`src/rtl/run_control_pkg.sv`:
```
// Shared definitions for the run controller: state encodings and default widths.
package run_control_pkg;

    typedef enum logic [1:0] {
        ST_HALT  = 2'b00,
        ST_RUN   = 2'b01,
        ST_STEP  = 2'b10,
        ST_BREAK = 2'b11
    } run_state_t;

    localparam int PC_W_DEF  = 12;
    localparam int CNT_W_DEF = 16;

endpackage

```
`src/rtl/run_control_if.sv`:
```
// Debug/front-panel command bundle plus the controller's status outputs.
interface run_control_if
    import run_control_pkg::*;
#(
    parameter int PC_W  = PC_W_DEF,
    parameter int CNT_W = CNT_W_DEF
);
    logic             cmd_run;
    logic             cmd_halt;
    logic             cmd_step;
    logic             cmd_clr;
    logic             p;
    logic [PC_W-1:0]  pc;
    logic             bp_en;
    logic [PC_W-1:0]  bp_addr;
    logic             cpu_en;
    logic [1:0]       state;
    logic             halted;
    logic             bp_hit;
    logic [CNT_W-1:0] instr_count;

    modport master (
        output cmd_run, cmd_halt, cmd_step, cmd_clr, p, pc, bp_en, bp_addr,
        input  cpu_en, state, halted, bp_hit, instr_count
    );

    modport slave (
        input  cmd_run, cmd_halt, cmd_step, cmd_clr, p, pc, bp_en, bp_addr,
        output cpu_en, state, halted, bp_hit, instr_count
    );
endinterface

```
`src/rtl/run_control_instr_counter.sv`:
```
// Retired-instruction up-counter; clear takes priority over increment, wraps at all-ones.
module instr_counter #(
    parameter int CNT_W = 16
) (
    input  logic             clk,
    input  logic             reset,
    input  logic             inc,
    input  logic             clr,
    output logic [CNT_W-1:0] count
);

    always_ff @(posedge clk) begin
        if (!reset) begin
            count <= '0;
        end else if (clr) begin
            count <= '0;
        end else if (inc) begin
            count <= count + CNT_W'(1);
        end
    end

endmodule

```
`src/rtl/run_control.sv`:
```
// Execution controller: run/halt/step sequencing, PC breakpoint and retire counting
// by gating the shared clock-enable of the PC, phase flip-flop and flags.
//
// state    | meaning
// ---------+--------------------------------------------------------------
// ST_HALT  | stopped at a fetch boundary by command
// ST_RUN   | free running; halts at next boundary or breaks on pc match
// ST_STEP  | one fetch + one execute, then back to HALT
// ST_BREAK | stopped in front of the breakpoint instruction
module run_control
    import run_control_pkg::*;
#(
    parameter int PC_W         = PC_W_DEF,
    parameter int CNT_W        = CNT_W_DEF,
    parameter bit RUN_ON_RESET = 1'b1
) (
    input  logic          clk,
    input  logic          reset,
    run_control_if.slave  bus
);

    run_state_t      state_q, state_d;
    logic            halt_pend_q, halt_pend_d;
    logic            skip_bp_q, skip_bp_d;
    logic            bp_hit_q, bp_hit_d;
    logic            bp_block;
    logic            cpu_en;
    logic            boundary;
    logic [PC_W-1:0] pc_cur;
    logic [PC_W-1:0] bp_cur;

    assign pc_cur = bus.pc;
    assign bp_cur = bus.bp_addr;

    // Blocking only on a fetch keeps HALT/BREAK entry aligned to p=0.
    assign bp_block = !bus.p && bus.bp_en && (pc_cur == bp_cur) && !skip_bp_q;
    assign cpu_en   = ((state_q == ST_RUN) && !bp_block) || (state_q == ST_STEP);
    assign boundary = bus.p && cpu_en;

    always_comb begin
        state_d     = state_q;
        halt_pend_d = halt_pend_q;
        skip_bp_d   = skip_bp_q;
        bp_hit_d    = 1'b0;
        case (state_q)
            ST_HALT: begin
                if (bus.cmd_step) begin
                    state_d = ST_STEP;
                end else if (bus.cmd_run) begin
                    state_d = ST_RUN;
                end
            end
            ST_RUN: begin
                if (bp_block) begin
                    state_d     = ST_BREAK;
                    bp_hit_d    = 1'b1;
                    halt_pend_d = 1'b0;
                end else if (boundary && (halt_pend_q || bus.cmd_halt)) begin
                    state_d     = ST_HALT;
                    halt_pend_d = 1'b0;
                end else if (bus.cmd_halt) begin
                    halt_pend_d = 1'b1;
                end
                if (!bus.p && cpu_en) begin
                    skip_bp_d = 1'b0;
                end
            end
            ST_STEP: begin
                if (boundary) begin
                    state_d = ST_HALT;
                end
            end
            ST_BREAK: begin
                if (bus.cmd_halt) begin
                    state_d = ST_HALT;
                end else if (bus.cmd_step) begin
                    state_d = ST_STEP;
                end else if (bus.cmd_run) begin
                    // Let the instruction at bp_addr be fetched once before re-arming.
                    state_d   = ST_RUN;
                    skip_bp_d = 1'b1;
                end
            end
            default: begin
                state_d = ST_HALT;
            end
        endcase
    end

    always_ff @(posedge clk) begin
        if (!reset) begin
            state_q     <= RUN_ON_RESET ? ST_RUN : ST_HALT;
            halt_pend_q <= 1'b0;
            skip_bp_q   <= 1'b0;
            bp_hit_q    <= 1'b0;
        end else begin
            state_q     <= state_d;
            halt_pend_q <= halt_pend_d;
            skip_bp_q   <= skip_bp_d;
            bp_hit_q    <= bp_hit_d;
        end
    end

    instr_counter #(
        .CNT_W (CNT_W)
    ) u_instr_counter (
        .clk   (clk),
        .reset (reset),
        .inc   (boundary),
        .clr   (bus.cmd_clr),
        .count (bus.instr_count)
    );

    assign bus.cpu_en = cpu_en;
    assign bus.state  = state_q;
    assign bus.halted = (state_q == ST_HALT) || (state_q == ST_BREAK);
    assign bus.bp_hit = bp_hit_q;

endmodule

```
`src/flat_wrapper.sv`:
```
// flat-port wrapper written by rule: the top's interface ports become plain ports
module run_control_flat import run_control_pkg::*;
#(
    parameter int PC_W         = PC_W_DEF,
    parameter int CNT_W        = CNT_W_DEF,
    parameter bit RUN_ON_RESET = 1'b1
)
  (clk, reset, bus_cmd_run, bus_cmd_halt, bus_cmd_step, bus_cmd_clr, bus_p, bus_pc, bus_bp_en, bus_bp_addr, bus_cpu_en, bus_state, bus_halted, bus_bp_hit, bus_instr_count);
  run_control_if #(.PC_W(PC_W), .CNT_W(CNT_W)) bus_i ();
  input  logic clk;
  input  logic reset;
  input wire logic [$bits(bus_i.cmd_run)-1:0] bus_cmd_run;
  input wire logic [$bits(bus_i.cmd_halt)-1:0] bus_cmd_halt;
  input wire logic [$bits(bus_i.cmd_step)-1:0] bus_cmd_step;
  input wire logic [$bits(bus_i.cmd_clr)-1:0] bus_cmd_clr;
  input wire logic [$bits(bus_i.p)-1:0] bus_p;
  input wire logic [$bits(bus_i.pc)-1:0] bus_pc;
  input wire logic [$bits(bus_i.bp_en)-1:0] bus_bp_en;
  input wire logic [$bits(bus_i.bp_addr)-1:0] bus_bp_addr;
  output wire logic [$bits(bus_i.cpu_en)-1:0] bus_cpu_en;
  output wire logic [$bits(bus_i.state)-1:0] bus_state;
  output wire logic [$bits(bus_i.halted)-1:0] bus_halted;
  output wire logic [$bits(bus_i.bp_hit)-1:0] bus_bp_hit;
  output wire logic [$bits(bus_i.instr_count)-1:0] bus_instr_count;
  assign bus_i.cmd_run = bus_cmd_run;
  assign bus_i.cmd_halt = bus_cmd_halt;
  assign bus_i.cmd_step = bus_cmd_step;
  assign bus_i.cmd_clr = bus_cmd_clr;
  assign bus_i.p = bus_p;
  assign bus_i.pc = bus_pc;
  assign bus_i.bp_en = bus_bp_en;
  assign bus_i.bp_addr = bus_bp_addr;
  assign bus_cpu_en = bus_i.cpu_en;
  assign bus_state = bus_i.state;
  assign bus_halted = bus_i.halted;
  assign bus_bp_hit = bus_i.bp_hit;
  assign bus_instr_count = bus_i.instr_count;
  run_control #(.PC_W(PC_W), .CNT_W(CNT_W), .RUN_ON_RESET(RUN_ON_RESET)) u_core (.clk(clk), .reset(reset), .bus(bus_i));
endmodule
```
`config.mk`:
```
export PLATFORM = asap7
export DESIGN_NAME = run_control_flat
export DESIGN_NICKNAME = d
export VERILOG_FILES = /design/src/rtl/run_control_pkg.sv /design/src/rtl/run_control_if.sv /design/src/rtl/run_control_instr_counter.sv /design/src/rtl/run_control.sv /design/src/flat_wrapper.sv
export SDC_FILE = /design/constraint.sdc
export NUM_CORES = 1
export LEC_CHECK = 0
export BUFFER_PORTS_ARGS = -buffer_cell BUFx4_ASAP7_75t_R
export CORE_ASPECT_RATIO = 1.5
export CORE_MARGIN = 1
export CORE_UTILIZATION = 35
export CORNER = WC
export DETAILED_ROUTE_END_ITERATION = 8
export HOLD_SLACK_MARGIN = 3.0
export PLACE_DENSITY = 0.69
export SYNTH_ARGS = -nofsm -noshare
export SYNTH_HDL_FRONTEND = slang
export SYNTH_SLANG_ARGS = --single-unit
```
`constraint.sdc`:
```
# times in ps, capacitances in fF
create_clock -name clk -period 539 [get_ports clk]
set_clock_uncertainty 20 [all_clocks]
set_input_delay 107.8 -clock clk [delete_from_list [all_inputs] [get_ports clk]]
set_output_delay 107.8 -clock clk [all_outputs]
set_load 5 [all_outputs]
```
**Yosys cells after proc, flatten, opt, wreduce, memory -nomap -nowiden**

Cells that the tools add are included.

- Add/subtract/negate cells: 1
- Equality and inequality tests: 10
- Multiplexer cells: 16
- Bitwise logic cells: 1
- Reductions and logical operators: 21

Operator list:

| cell | count |
|---|---|
| adder 16 x 1 -> 16 bit, second input constant | 1 |
| equality test 12 bit | 1 |
| two-way mux 2 bit | 6 |
| two-way mux 1 bit | 8 |
| != test 2 bit, second input constant | 4 |
| one-hot mux 2 bit (4 select lines) | 1 |
| logical AND 1 bit | 7 |
| AND reduction 2 bit | 3 |
| AND reduction 5 bit | 1 |
| equality test 2 bit, second input constant | 2 |
| zero test 1 bit | 3 |
| logical OR 1 bit | 3 |
| != test 3 x 2 -> 1 bit, second input constant | 1 |
| nonzero test 3 bit | 1 |
| equality test 2 x 1 -> 1 bit, second input constant | 1 |
| zero test 2 bit | 1 |
| != test 2 x 1 -> 1 bit, second input constant | 1 |
| one-hot mux 1 bit (2 select lines) | 1 |
| nonzero test 2 bit | 1 |
| OR reduction 2 bit | 1 |
| inverter 1 bit | 1 |

- Register bits after elaboration: 21
- Input port bits: 32
- Output and inout bits: 21

**Depth between registers and ports, before layout**

Gate-level depths: netlist of the first run.

- Depth after elaboration: 12
- Mapped depth: 7

**Modules after synthesis**

Synthesis of the first run repeated with hierarchy kept, for this count alone.

- Cells, all modules: 157
- Area, all modules: 19.158 um2

Modules (own cells, without submodules):

| module | times used | cells an instance | area each (um2) | seq. area each (um2) |
|---|---|---|---|---|
| instr_counter | 1 | 97 | 11.868 | 4.666 |
| run_control | 1 | 60 | 7.290 | 1.458 |

**Worst setup path before layout of the first run**

No wires, ideal clock.

- Path type: input to output
- Start: in bus_bp_addr[5]
- End: out bus_cpu_en
- Arrival time: 372.8 ps
- Path slack: 38.4 ps
- Stages on the path: 5
- Buffers on the path: 0
- Cells stage by stage: XOR2x2 OR5x1 OR4x1 NAND2x1 OAI21x1

- Longest elaborated chain between the ends: 6

RTL lines:

| what | line | RTL |
|---|---|---|
| start, declared | flat_wrapper.sv:19 | `input wire logic [$bits(bus_i.bp_addr)-1:0] bus_bp_addr;` |
| equality test 12 bit | run_control.sv:36 | `assign bp_block = !bus.p && bus.bp_en && (pc_cur == bp_cur) && !skip_bp_q;` |
| logical AND 1 bit (2 in series) | run_control.sv:36 |  |
| zero test 1 bit | run_control.sv:37 | `assign cpu_en = ((state_q == ST_RUN) && !bp_block) \|\| (state_q == ST_STEP);` |
| logical AND 1 bit | run_control.sv:37 |  |
| logical OR 1 bit | run_control.sv:37 |  |
| end, declared | flat_wrapper.sv:20 | `output wire logic [$bits(bus_i.cpu_en)-1:0] bus_cpu_en;` |

No other way between the ends.

**Final worst setup path of the first run**

- Start: in bus_bp_addr[2]
- End: out bus_cpu_en

The elaborated chain is that of the path after synthesis.

==> metrics.md, run 1 <==
| Metric | Value |
|---|---|
| Vias in the first global route | 1,413 |
| Min-Delay Path Class | in2reg |
| Die area | 84.7 um^2 |
| RSZ-0062 raised after global routing | yes |
| # setup viols final | 0 |
| Kind of cell adding the most delay to the critical path | simple AND/OR/NAND/NOR gates |
| Final WL | 358 um |
| Max VDD drop | 2.00 mV |
| First-pass DRT Iterations | 2 |
| Clk Latency, worst-skew pair | 69 ps |
| Sequential share of the synthesized area | 34.0% |
| Initial core utilization | 36.0% |
| Total Routing Usage GR | 5.55% |
| Crit end category | primary output |
| DRC | 0 |
| Maxcap violations | 0 |
| Flops & latches, synth | 21 |
| Net count after synthesis | 176 |
| Area Growth Syn to Fin | 42.3% |
| Routed wire per std cell | 1.34 um |
| Gate count after technology mapping | 144 |
| Nets@finish | 236 |
| Clock sinks | 21 |
| Peak fanout along the critical path | 2 |
| Worst Path Buf+Inv | 2 |
| IO Count | 53 |
| Std cell rows | 32 |
| Clock Tree Buf Depth | 2 |
| ANT nets after route | 0 |
| Post-route clock period utilization | 99.4% |
| Final Max Tran Viols | 0 |
| Antenna diodes | 0 |
| Clock root cell | BUFx2 |
| Synth top area share | 34.0% |
| Number of CTS-inserted buffers | 3 |
| Status | complete, no violations |
| Final hold violation count | 0 |
| CP peak stage delay | 71 ps |
| Worst EP arrival | 408 ps |
| Netlist cell types | 24 |
| TritonCTS clock tree | built |
| Via density | 5.11 |
| Post-synth top area cell | DFFHQNx1 |
| Placed cell count | 260 |
| Top cells by area, synth | DFFHQNx1 34%, XOR2x2 8.9%, AND3x1 6.8% |
| Via count | 1,365 |
| Slew margin rel. | 46.6% |
| Leakage | 366 nW |
| Port buffer count | 52 |
| First-pass GRT wire length | 592 um |
| Gpl congestion | 0.501 |
| Fmax | 1.87 GHz |
| WP data required | 411 ps |
| Die height | 10.8 um |
| Clock transition at the registers of the reported paths | 52 ps |
| Cell Pwr Density | 2840 nW/um^2 |
| DR iter-0 viols | 23 |
| H-tree level count | 1 |
| DP Worst Slack | -8.29 ps |
| Syn avg cell area | 0.125 um^2 |
| Detailed Place HPWL | 310 um |
| Crit-path cells | BUFx4 > XOR2x2 > OR5x1 > OR4x1 > NAND2x1 > OAI21x1 > BUFx6f |
| CP Class | in2out |
| Finished Layout Cells | 267 |
| Worst Max-Slew Pin Slew | 171 ps |
| Largest net degree at the start of global routing | 17 |
| Die Width | 7.85 um |
| CP max stage cell | OR5x1 |
| Gr ovfl total | 0 |
| Slack of the critical path | 3.35 ps |
| Synth Warn # | 1 |
| Share of cells above drive strength 1 | 46.8% |
| Fin crit period | 536 ps |
| Post-Syn Area | 18.0 um^2 |
| Fill cells | 280 |
| Nature of the critical path startpoint | input port |
| Core Box Area | 49.9 um^2 |
==> area by class of cell <==
type | instances | area [um^2] | area share (%)
flip-flops and latches | 21 | 6.12 | 23.9
multi-input cells | 94 | 10.3 | 40.3
repair buffers | 60 | 5.96 | 23.3
clock buffers | 4 | 0.292 | 1.14
inverters | 24 | 1.05 | 4.10
well taps | 64 | 1.87 | 7.29
==> state kept, by name, summed over array words and instances (netlist names) <==
register                      count
u_core.bus.state                  2
u_core.halt_pend_q                1
u_core.bus.bp_hit                 1
u_core.skip_bp_q                  1
u_core.u_instr_counter.count     16
==> Yosys cell counts, drive strengths merged <==
library cell	number
AO21	4
OA21	2
INV	24
AND3	15
OR3	8
OR2	2
NAND3	1
XNOR2	8
OA211	2
BUF	5
NOR2	2
OAI21	6
OR5	5
OR4	9
AND2	8
NAND2	12
XOR2	10
DFFHQN	21
==> through the flow <==
step / util, % / hold slack (ps) / cell area, um^2 / setup TNS (ps) / total power [W]
after floorplan: - / 73.9 / 18.0 / 0 / 0.0000501
after global placement: 50.1 / 79.6 / 25.0 / -5.69 / 0.0000571
after detailed placement: 50.1 / 79.6 / 25.0 / -8.29 / 0.0000572
after CTS: 50.9 / 51.6 / 25.4 / 0 / 0.0000726
after global routing: 51.3 / 47.4 / 25.6 / -5.20 / 0.0000748
final: 51.3 / 52.5 / 25.6 / 0 / 0.0000726
==> worst reg2reg max path: cells and delay by family, from the launching register on <==
family,cells,stage delay (ps)
AND/OR/NAND/NOR,4,292
flip-flops,1,110
AO/OA/AOI/OAI,1,24
==> cells by family (layout without fill, tap and decap cells) <==
group	Yosys count	count (layout)	synth area share, %
buf+inv	29	88	8.67
xor+xnor	18	18	16.4
simple gates	62	62	32.7
compound gates	14	14	8.27
flops	21	21	34.0
==> where the power goes <==
group	internal [W]	leakage (nW)	switching [W]
clock network	0.00000589	3.77	0.0000105
registers	0.0000367	53.8	0.000000515
logic	0.0000111	308	0.00000749
total	0.0000537	366	0.0000185
==> cells in the final DEF (no fill, tap or decap), types with 2 or more instances in the layout <==
cell type and instances:
BUFx4f 2, OA211x2 2, XNOR2x2 4, BUFx4 49, OR4x1 8, AND2x2 7
NOR2x1 2, OAI21x1 6, OR3x1 8, DFFHQNx1 21, AO21x1 4, OR5x1 4
OR2x2 2, NAND2x1 12, XOR2x2 10, XNOR2x1 4, INVx1 24, AND3x1 14
OA21x2 2, BUFx2 12
==> final timing paths <==
| path | startpoint | endpoint | slack, ps | cells after the start |
|---|---|---|---|---|
| setup / recovery | bus_bp_addr[2] | bus_cpu_en | 3 | 7 |
| hold / removal | reset | u_core.halt_pend_q | 53 | 2 |
| hold reg to reg | u_core.halt_pend_q | u_core.halt_pend_q | 79 | 2 |
| setup reg to reg | u_core.u_instr_counter.count[2] | u_core.u_instr_counter.count[14] | 72 | 5 |
==> repair_timing <==
item,CTS,global route
pin swaps,2,5
gates resized for setup,1,3
setup buffers,1,2
hold buffers,0,0
endpoints found under the setup margin,1,1
==> metal layers <==
metal / GRT usage, % / wire length (um)
M2: 8.71 / 109
M3: 11.7 / 180
M4: 5.30 / 62
M5: 1.43 / 6
M6: 0 / 0
M7: 0 / 0
(Power assumes the default switching activity.)
==> run 2, diff against run 1 <==
- CORE_UTILIZATION: 35 -> 40
- PLACE_DENSITY: 0.69 -> 0.76
==> run 2 against run 1 <==
Hold slack worse by 0.20 ps. Combinational power is 2% lower. Global-route usage is 0.37 points higher. Design area is 0.91% lower. Sequential share of layout area is 0.22 points higher. Clock-buffer cell count stayed put. Final cell count is 2.2% lower. Non-clock buffer count is 2 lower. Largest cell class unchanged. Largest power group unchanged. Highest routed layer unchanged.
==> metrics.md, run 2 (synthesis results as in run 1) <==
| Metric | Value |
|---|---|
| Commonest non-fill, non-tap cell in the layout | BUFx4 |
| Nature of the critical path startpoint | input port |
| IO Count | 53 |
| Slew margin rel. | 47.3% |
| Placed cell count | 255 |
| Via count | 1,338 |
| Cell Pwr Density | 2850 nW/um^2 |
| WP data required | 411 ps |
| Status | complete, no violations |
| Final WL | 351 um |
| Peak fanout along the critical path | 2 |
| Clk Latency, worst-skew pair | 69 ps |
| Die area | 76.3 um^2 |
| First-pass GRT wire length | 594 um |
| Detailed Place HPWL | 305 um |
| Antenna diodes | 0 |
| # setup viols final | 0 |
| Commonest non-fill, non-tap cells in the layout | 47 x BUFx4, 24 x INVx1, 21 x DFFHQNx1 |
| Final Core Density | 58.0% |
| Largest register by flop count | u_core.u_instr_counter.count |
| Std cell rows | 30 |
| Maxcap violations | 0 |
| Register Area | 6.12 um^2 |
| Fin crit period | 531 ps |
| Post-route clock period utilization | 98.5% |
| Die height | 10.2 um |
| Port buffer count | 52 |
| Finished Layout Cells | 261 |
| Final Max Tran Viols | 0 |
| Clock Tree Buf Depth | 2 |
| Final hold violation count | 0 |
| Total Routing Usage GR | 5.91% |
| Number of CTS-inserted buffers | 3 |
| Min-Delay Path Class | in2reg |
| R2r setup slk | 73 ps |
| Design area | 25.4 um^2 |
| DRC | 0 |
| First-pass DRT Iterations | 2 |
| DR iter-0 viols | 25 |
| CP Class | in2out |
| Fill cells | 251 |
| Largest net degree at the start of global routing | 17 |
| Clock root cell | BUFx2 |
| TritonCTS clock tree | built |
| Area occupied by multi-input gates | 10.3 um^2 |
| Clock transition at the registers of the reported paths | 52 ps |
| Vias in the first global route | 1,380 |
| Worst EP arrival | 403 ps |
| Setup TNS | 0 ps |
| Max VDD drop | 1.64 mV |
| ANT nets after route | 0 |
| Share of cells above drive strength 1 | 46.3% |
| Fmax | 1.88 GHz |
| Initial core utilization | 41.1% |
| Area Growth Syn to Fin | 41.0% |
| RSZ-0062 raised after global routing | yes |
| Leakage | 363 nW |
| Number of flip-flops in the largest register | 16 |
| Clock sinks | 21 |
| CTS Hold Bufs | 0 |
| Core Box Area | 43.7 um^2 |
| H-tree level count | 1 |
| Die Width | 7.48 um |
| Routed wire per std cell | 1.34 um |
| Gr ovfl total | 0 |
| Area after DPL | 24.8 um^2 |
| Crit end category | primary output |
| Gpl congestion | 0.501 |
| Nets@finish | 234 |
| Via density | 5.13 |
| Worst Max-Slew Pin Slew | 169 ps |
[run 2: metrics by stage]
| step | power (W) | hold WS, ps | worst slack [ps] |
|---|---|---|---|
| 4_1_cts | 0.0000724 | 51.5 | 0.766 |
| 5_1_grt | 0.0000746 | 46.1 | -4.09 |
| 6_report | 0.0000724 | 52.3 | 7.84 |
| 2_1_floorplan | 0.0000501 | 73.9 | 38.4 |
| 3_5_place_dp | 0.0000571 | 78.9 | -11.5 |
| 3_3_place_gp | 0.0000570 | 79.0 | -8.69 |
[run 2: path summary, 6_finish.rpt]
kind                                    from                               end  cells past startpoint
max reg2reg  u_core.u_instr_counter.count[2]  u_core.u_instr_counter.count[14]                      5
max                           bus_bp_addr[7]                        bus_cpu_en                      7
min                                    reset                u_core.halt_pend_q                      2
min reg2reg               u_core.halt_pend_q                u_core.halt_pend_q                      2
[run 2: what timing repair did]
action | in CTS | in global routing
setup buffers | 1 | 1
pin swaps | 2 | 6
setup endpoints to repair | 1 | 1
resized for setup | 2 | 4
[run 2: area by class of cell]
type	count	share of cell area [%]
Tap cell	60	6.90
Sequential cell	21	24.1
Timing Repair Buffer	58	23.0
Inverter	24	4.14
Multi-Input combinational cell	94	40.6
Clock buffer	4	1.15
[run 2: report_power, final]
group | internal (W) | total [W] | switching [W]
registers | 0.0000367 | 0.0000373 | 0.000000592
logic | 0.0000109 | 0.0000185 | 0.00000726
clock network | 0.00000589 | 0.0000165 | 0.0000106
total | 0.0000535 | 0.0000724 | 0.0000185
[run 2: routing by layer]
metal  GRT usage (%)  vias to the layer above  wire length [um]
M2              10.3                      668               109
M5              1.84                        0                11
M6                 0                        0                 0
M7                 0                        -                 0
M1                 -                      581                 -
M4              4.34                       11                53
M3              12.4                       78               176
[run 2: worst max-delay path: stages]
cell and delay, ps:
BUFx4 34, XOR2x2 40, OR5x1 64, OR4x1 67, NAND2x1 29, OAI21x1 24, BUFx6f 36
==> run 3, diff against run 2 <==
- ABC_AREA: default -> 1
- PLACE_DENSITY: 0.76 -> 0.72
==> run 3 against run 2 <==
Setup slack gained 18 ps. Sequential cell count unchanged. Core utilization is 4.6 points lower. Clock-buffer cell count stayed put. Critical path type unchanged.
==> metrics.md, run 3 <==
| Metric | Value |
|---|---|
| Status | complete, no violations |
| Clk Latency, worst-skew pair | 71 ps |
| Nets@finish | 321 |
| Max VDD drop | 0.670 mV |
| Number of flip-flops in the largest register | 16 |
| Antenna diodes | 0 |
| Via density | 5.42 |
| Final WL | 488 um |
| Share of cells above drive strength 1 | 36.5% |
| Grt M4 use | 2.55% |
| Post-synth top cells | 32 x NOR2x1, 31 x INVx1, 30 x NAND2x1 |
| Gr ovfl total | 0 |
| Cell Pwr Density | 2650 nW/um^2 |
| Largest net degree at the start of global routing | 18 |
| CP Class | in2out |
| Hold path depth | 4 |
| Initial core utilization | 41.8% |
| First-pass GRT wire length | 861 um |
| M4 routed WL | 46 um |
| Kind of cell adding the most delay to the critical path | simple AND/OR/NAND/NOR gates |
| Number of CTS-inserted buffers | 3 |
| Crit Reg-Reg Endpoint | u_core.u_instr_counter.count[9] |
| Worst Path Buf+Inv | 3 |
| Commonest non-fill, non-tap cell in the layout | BUFx4 |
| Post-route clock period utilization | 95.2% |
| Most common cell in the synthesized netlist | NOR2x1 |
| Gate count after technology mapping | 229 |
| RSZ-0062 raised after global routing | no |
| Total Routing Usage GR | 6.00% |
| Nature of the critical path startpoint | input port |
| Die area | 109 um^2 |
| Clock transition at the registers of the reported paths | 59 ps |
| Maxcap violations | 0 |
| Netlist cell types | 31 |
| Post-Syn Area | 28.4 um^2 |
| Area Growth Syn to Fin | 27.8% |
| Top cells by area, synth | DFFHQNx1 22%, XOR2x2 14%, NOR2x1 9.9% |
| Largest register by flop count | u_core.u_instr_counter.count |
| Placed cell count | 356 |
| Grt peak-use layer | M3 |
| Worst Max-Slew Pin Slew | 152 ps |
| Final hold violation count | 0 |
| ANT nets after route | 0 |
| Final Core Density | 53.4% |
| Area after DPL | 35.7 um^2 |
| Clock sinks | 21 |
| WP data required | 411 ps |
| Finished Layout Cells | 362 |
| Via count | 1,961 |
| CP max stage cell | XOR2x2 |
| Routed wire per std cell | 1.35 um |
| Clock root cell | BUFx2 |
| Core Box Area | 68.0 um^2 |
| Worst Hold Launch | bus_cmd_clr |
| Flops & latches, synth | 21 |
| Slew margin rel. | 52.5% |
| Fmax | 1.95 GHz |
| Start point of the critical path | bus_bp_addr[8] |
| Design area | 36.3 um^2 |
| TritonCTS clock tree | built |
| Leakage | 439 nW |
| Die height | 12.3 um |
| Fin crit period | 513 ps |
| Commonest non-fill, non-tap cells in the layout | 52 x BUFx4, 32 x NOR2x1, 31 x INVx1 |
| FF-to-FF path depth | 8 |
| Min-Delay Path Class | in2reg |
| M3 WL | 266 um |
| DRC | 0 |
| Die Width | 8.88 um |
| Worst EP arrival | 385 ps |
| R2r setup slk | 115 ps |
| Detailed Place HPWL | 425 um |
| Clock Tree Buf Depth | 2 |
| # setup viols final | 0 |
| Syn avg cell area | 0.124 um^2 |
| FFs w/ async S/R, synth | 0% |
| WHS Endpoint | u_core.u_instr_counter.count[0] |
| Std cell rows | 37 |
| First-pass DRT Iterations | 2 |
| Synth top area share | 21.6% |
| Wl on M2 | 157 um |
| M3 Usage GRT | 14.1% |
| IO Count | 53 |
| Post-synth top flop | DFFHQNx1 |
| Net count after synthesis | 261 |
| Post-synth top area cell | DFFHQNx1 |
| Gpl congestion | 0.515 |
| Setup TNS | 0 ps |
| CP peak stage delay | 55 ps |
| Sequential share of the synthesized area | 21.6% |
| H-tree level count | 1 |
| Crit-path cells | BUFx4 > XOR2x2 > NOR2x1 > NAND2x1 > NOR2x1 > NAND2x1 > AOI21x1 > INVx1 > BUFx4 |
| Peak fanout along the critical path | 2 |
| Vias in the first global route | 2,063 |
| DR iter-0 viols | 28 |
| Final Max Tran Viols | 0 |
| M2 usage | 10.3% |
| Synth Warn # | 1 |
| Crit end category | primary output |
| Worst R2R Start | u_core.u_instr_counter.count[0] |
| CTS Hold Bufs | 0 |
| Port buffer count | 52 |
run 3: cell types whose count changed after synthesis, moves of 8 or more:
cell / change
AOI21x1: +21
XOR2x2: +15
NAND2x1: +18
NOR2x1: +30
AND3x1: -11
OAI21x1: +14
OR4x1: -8
run 3: metal layers:
layer | vias to the layer above | part of all wire, %
M2 | 1012 | 32
M6 | 0 | 0
M1 | 836 | -
M3 | 92 | 55
M7 | - | 0
M5 | 0 | 3.7
M4 | 21 | 9.4
run 3: metrics by stage:
step	power [W]	setup slack, ps	hold WS [ps]
6_report	0.0000961	25.8	63.6
5_1_grt	0.0000995	0.728	61.3
4_1_cts	0.0000968	15.2	64.1
3_5_place_dp	0.0000760	24.3	84.8
3_3_place_gp	0.0000759	25.2	87.5
2_1_floorplan	0.0000660	19.9	80.9
run 3: worst max-delay path by stage:
stage,slack [ps],cells after the start,to
final,26,9,bus_cpu_en
after global routing,0.7,8,bus_cpu_en
after CTS,15,8,bus_cpu_en
after detailed placement,24,9,bus_cpu_en
after global placement,25,9,bus_cpu_en
after floorplan,20,8,bus_cpu_en
run 3: logic make-up after synthesis:
| kind of cell | after synthesis | synth area share, % |
|---|---|---|
| AO/OA/AOI/OAI | 51 | 21.9 |
| XOR/XNOR | 36 | 20.6 |
| buffers and inverters | 38 | 7.39 |
| flip-flops | 21 | 21.6 |
| AND/OR/NAND/NOR | 83 | 28.5 |
run 3: where the power goes:
group / switching, W / internal (W) / total [W]
combinational: 0.0000200 / 0.0000157 / 0.0000360
sequential: 0.000000877 / 0.0000372 / 0.0000381
clock: 0.0000113 / 0.0000106 / 0.0000219
run 3: repair_timing:
item	in CTS	in global routing
setup buffers	1	1
setup endpoints to repair	1	1
gates resized for setup	0	0
pin swaps	0	1
run 3: worst reg2reg max path, delay by kind of cell (launching register included):
family                    cells  stage delay (ps)
AOI/OAI and AO/OA             1               19
xor gates and xnor gates      1               53
DFF                           1              113
and+or+nand+nor               6              196
run 3: layout make-up:
type | count | area (um^2)
Fill cell | 395 | 31.7
Multi-Input combinational cell | 170 | 20.2
Sequential cell | 21 | 6.12
Timing Repair Buffer | 59 | 5.86
Tap cell | 74 | 2.16
Inverter | 34 | 1.56
Clock buffer | 4 | 0.423
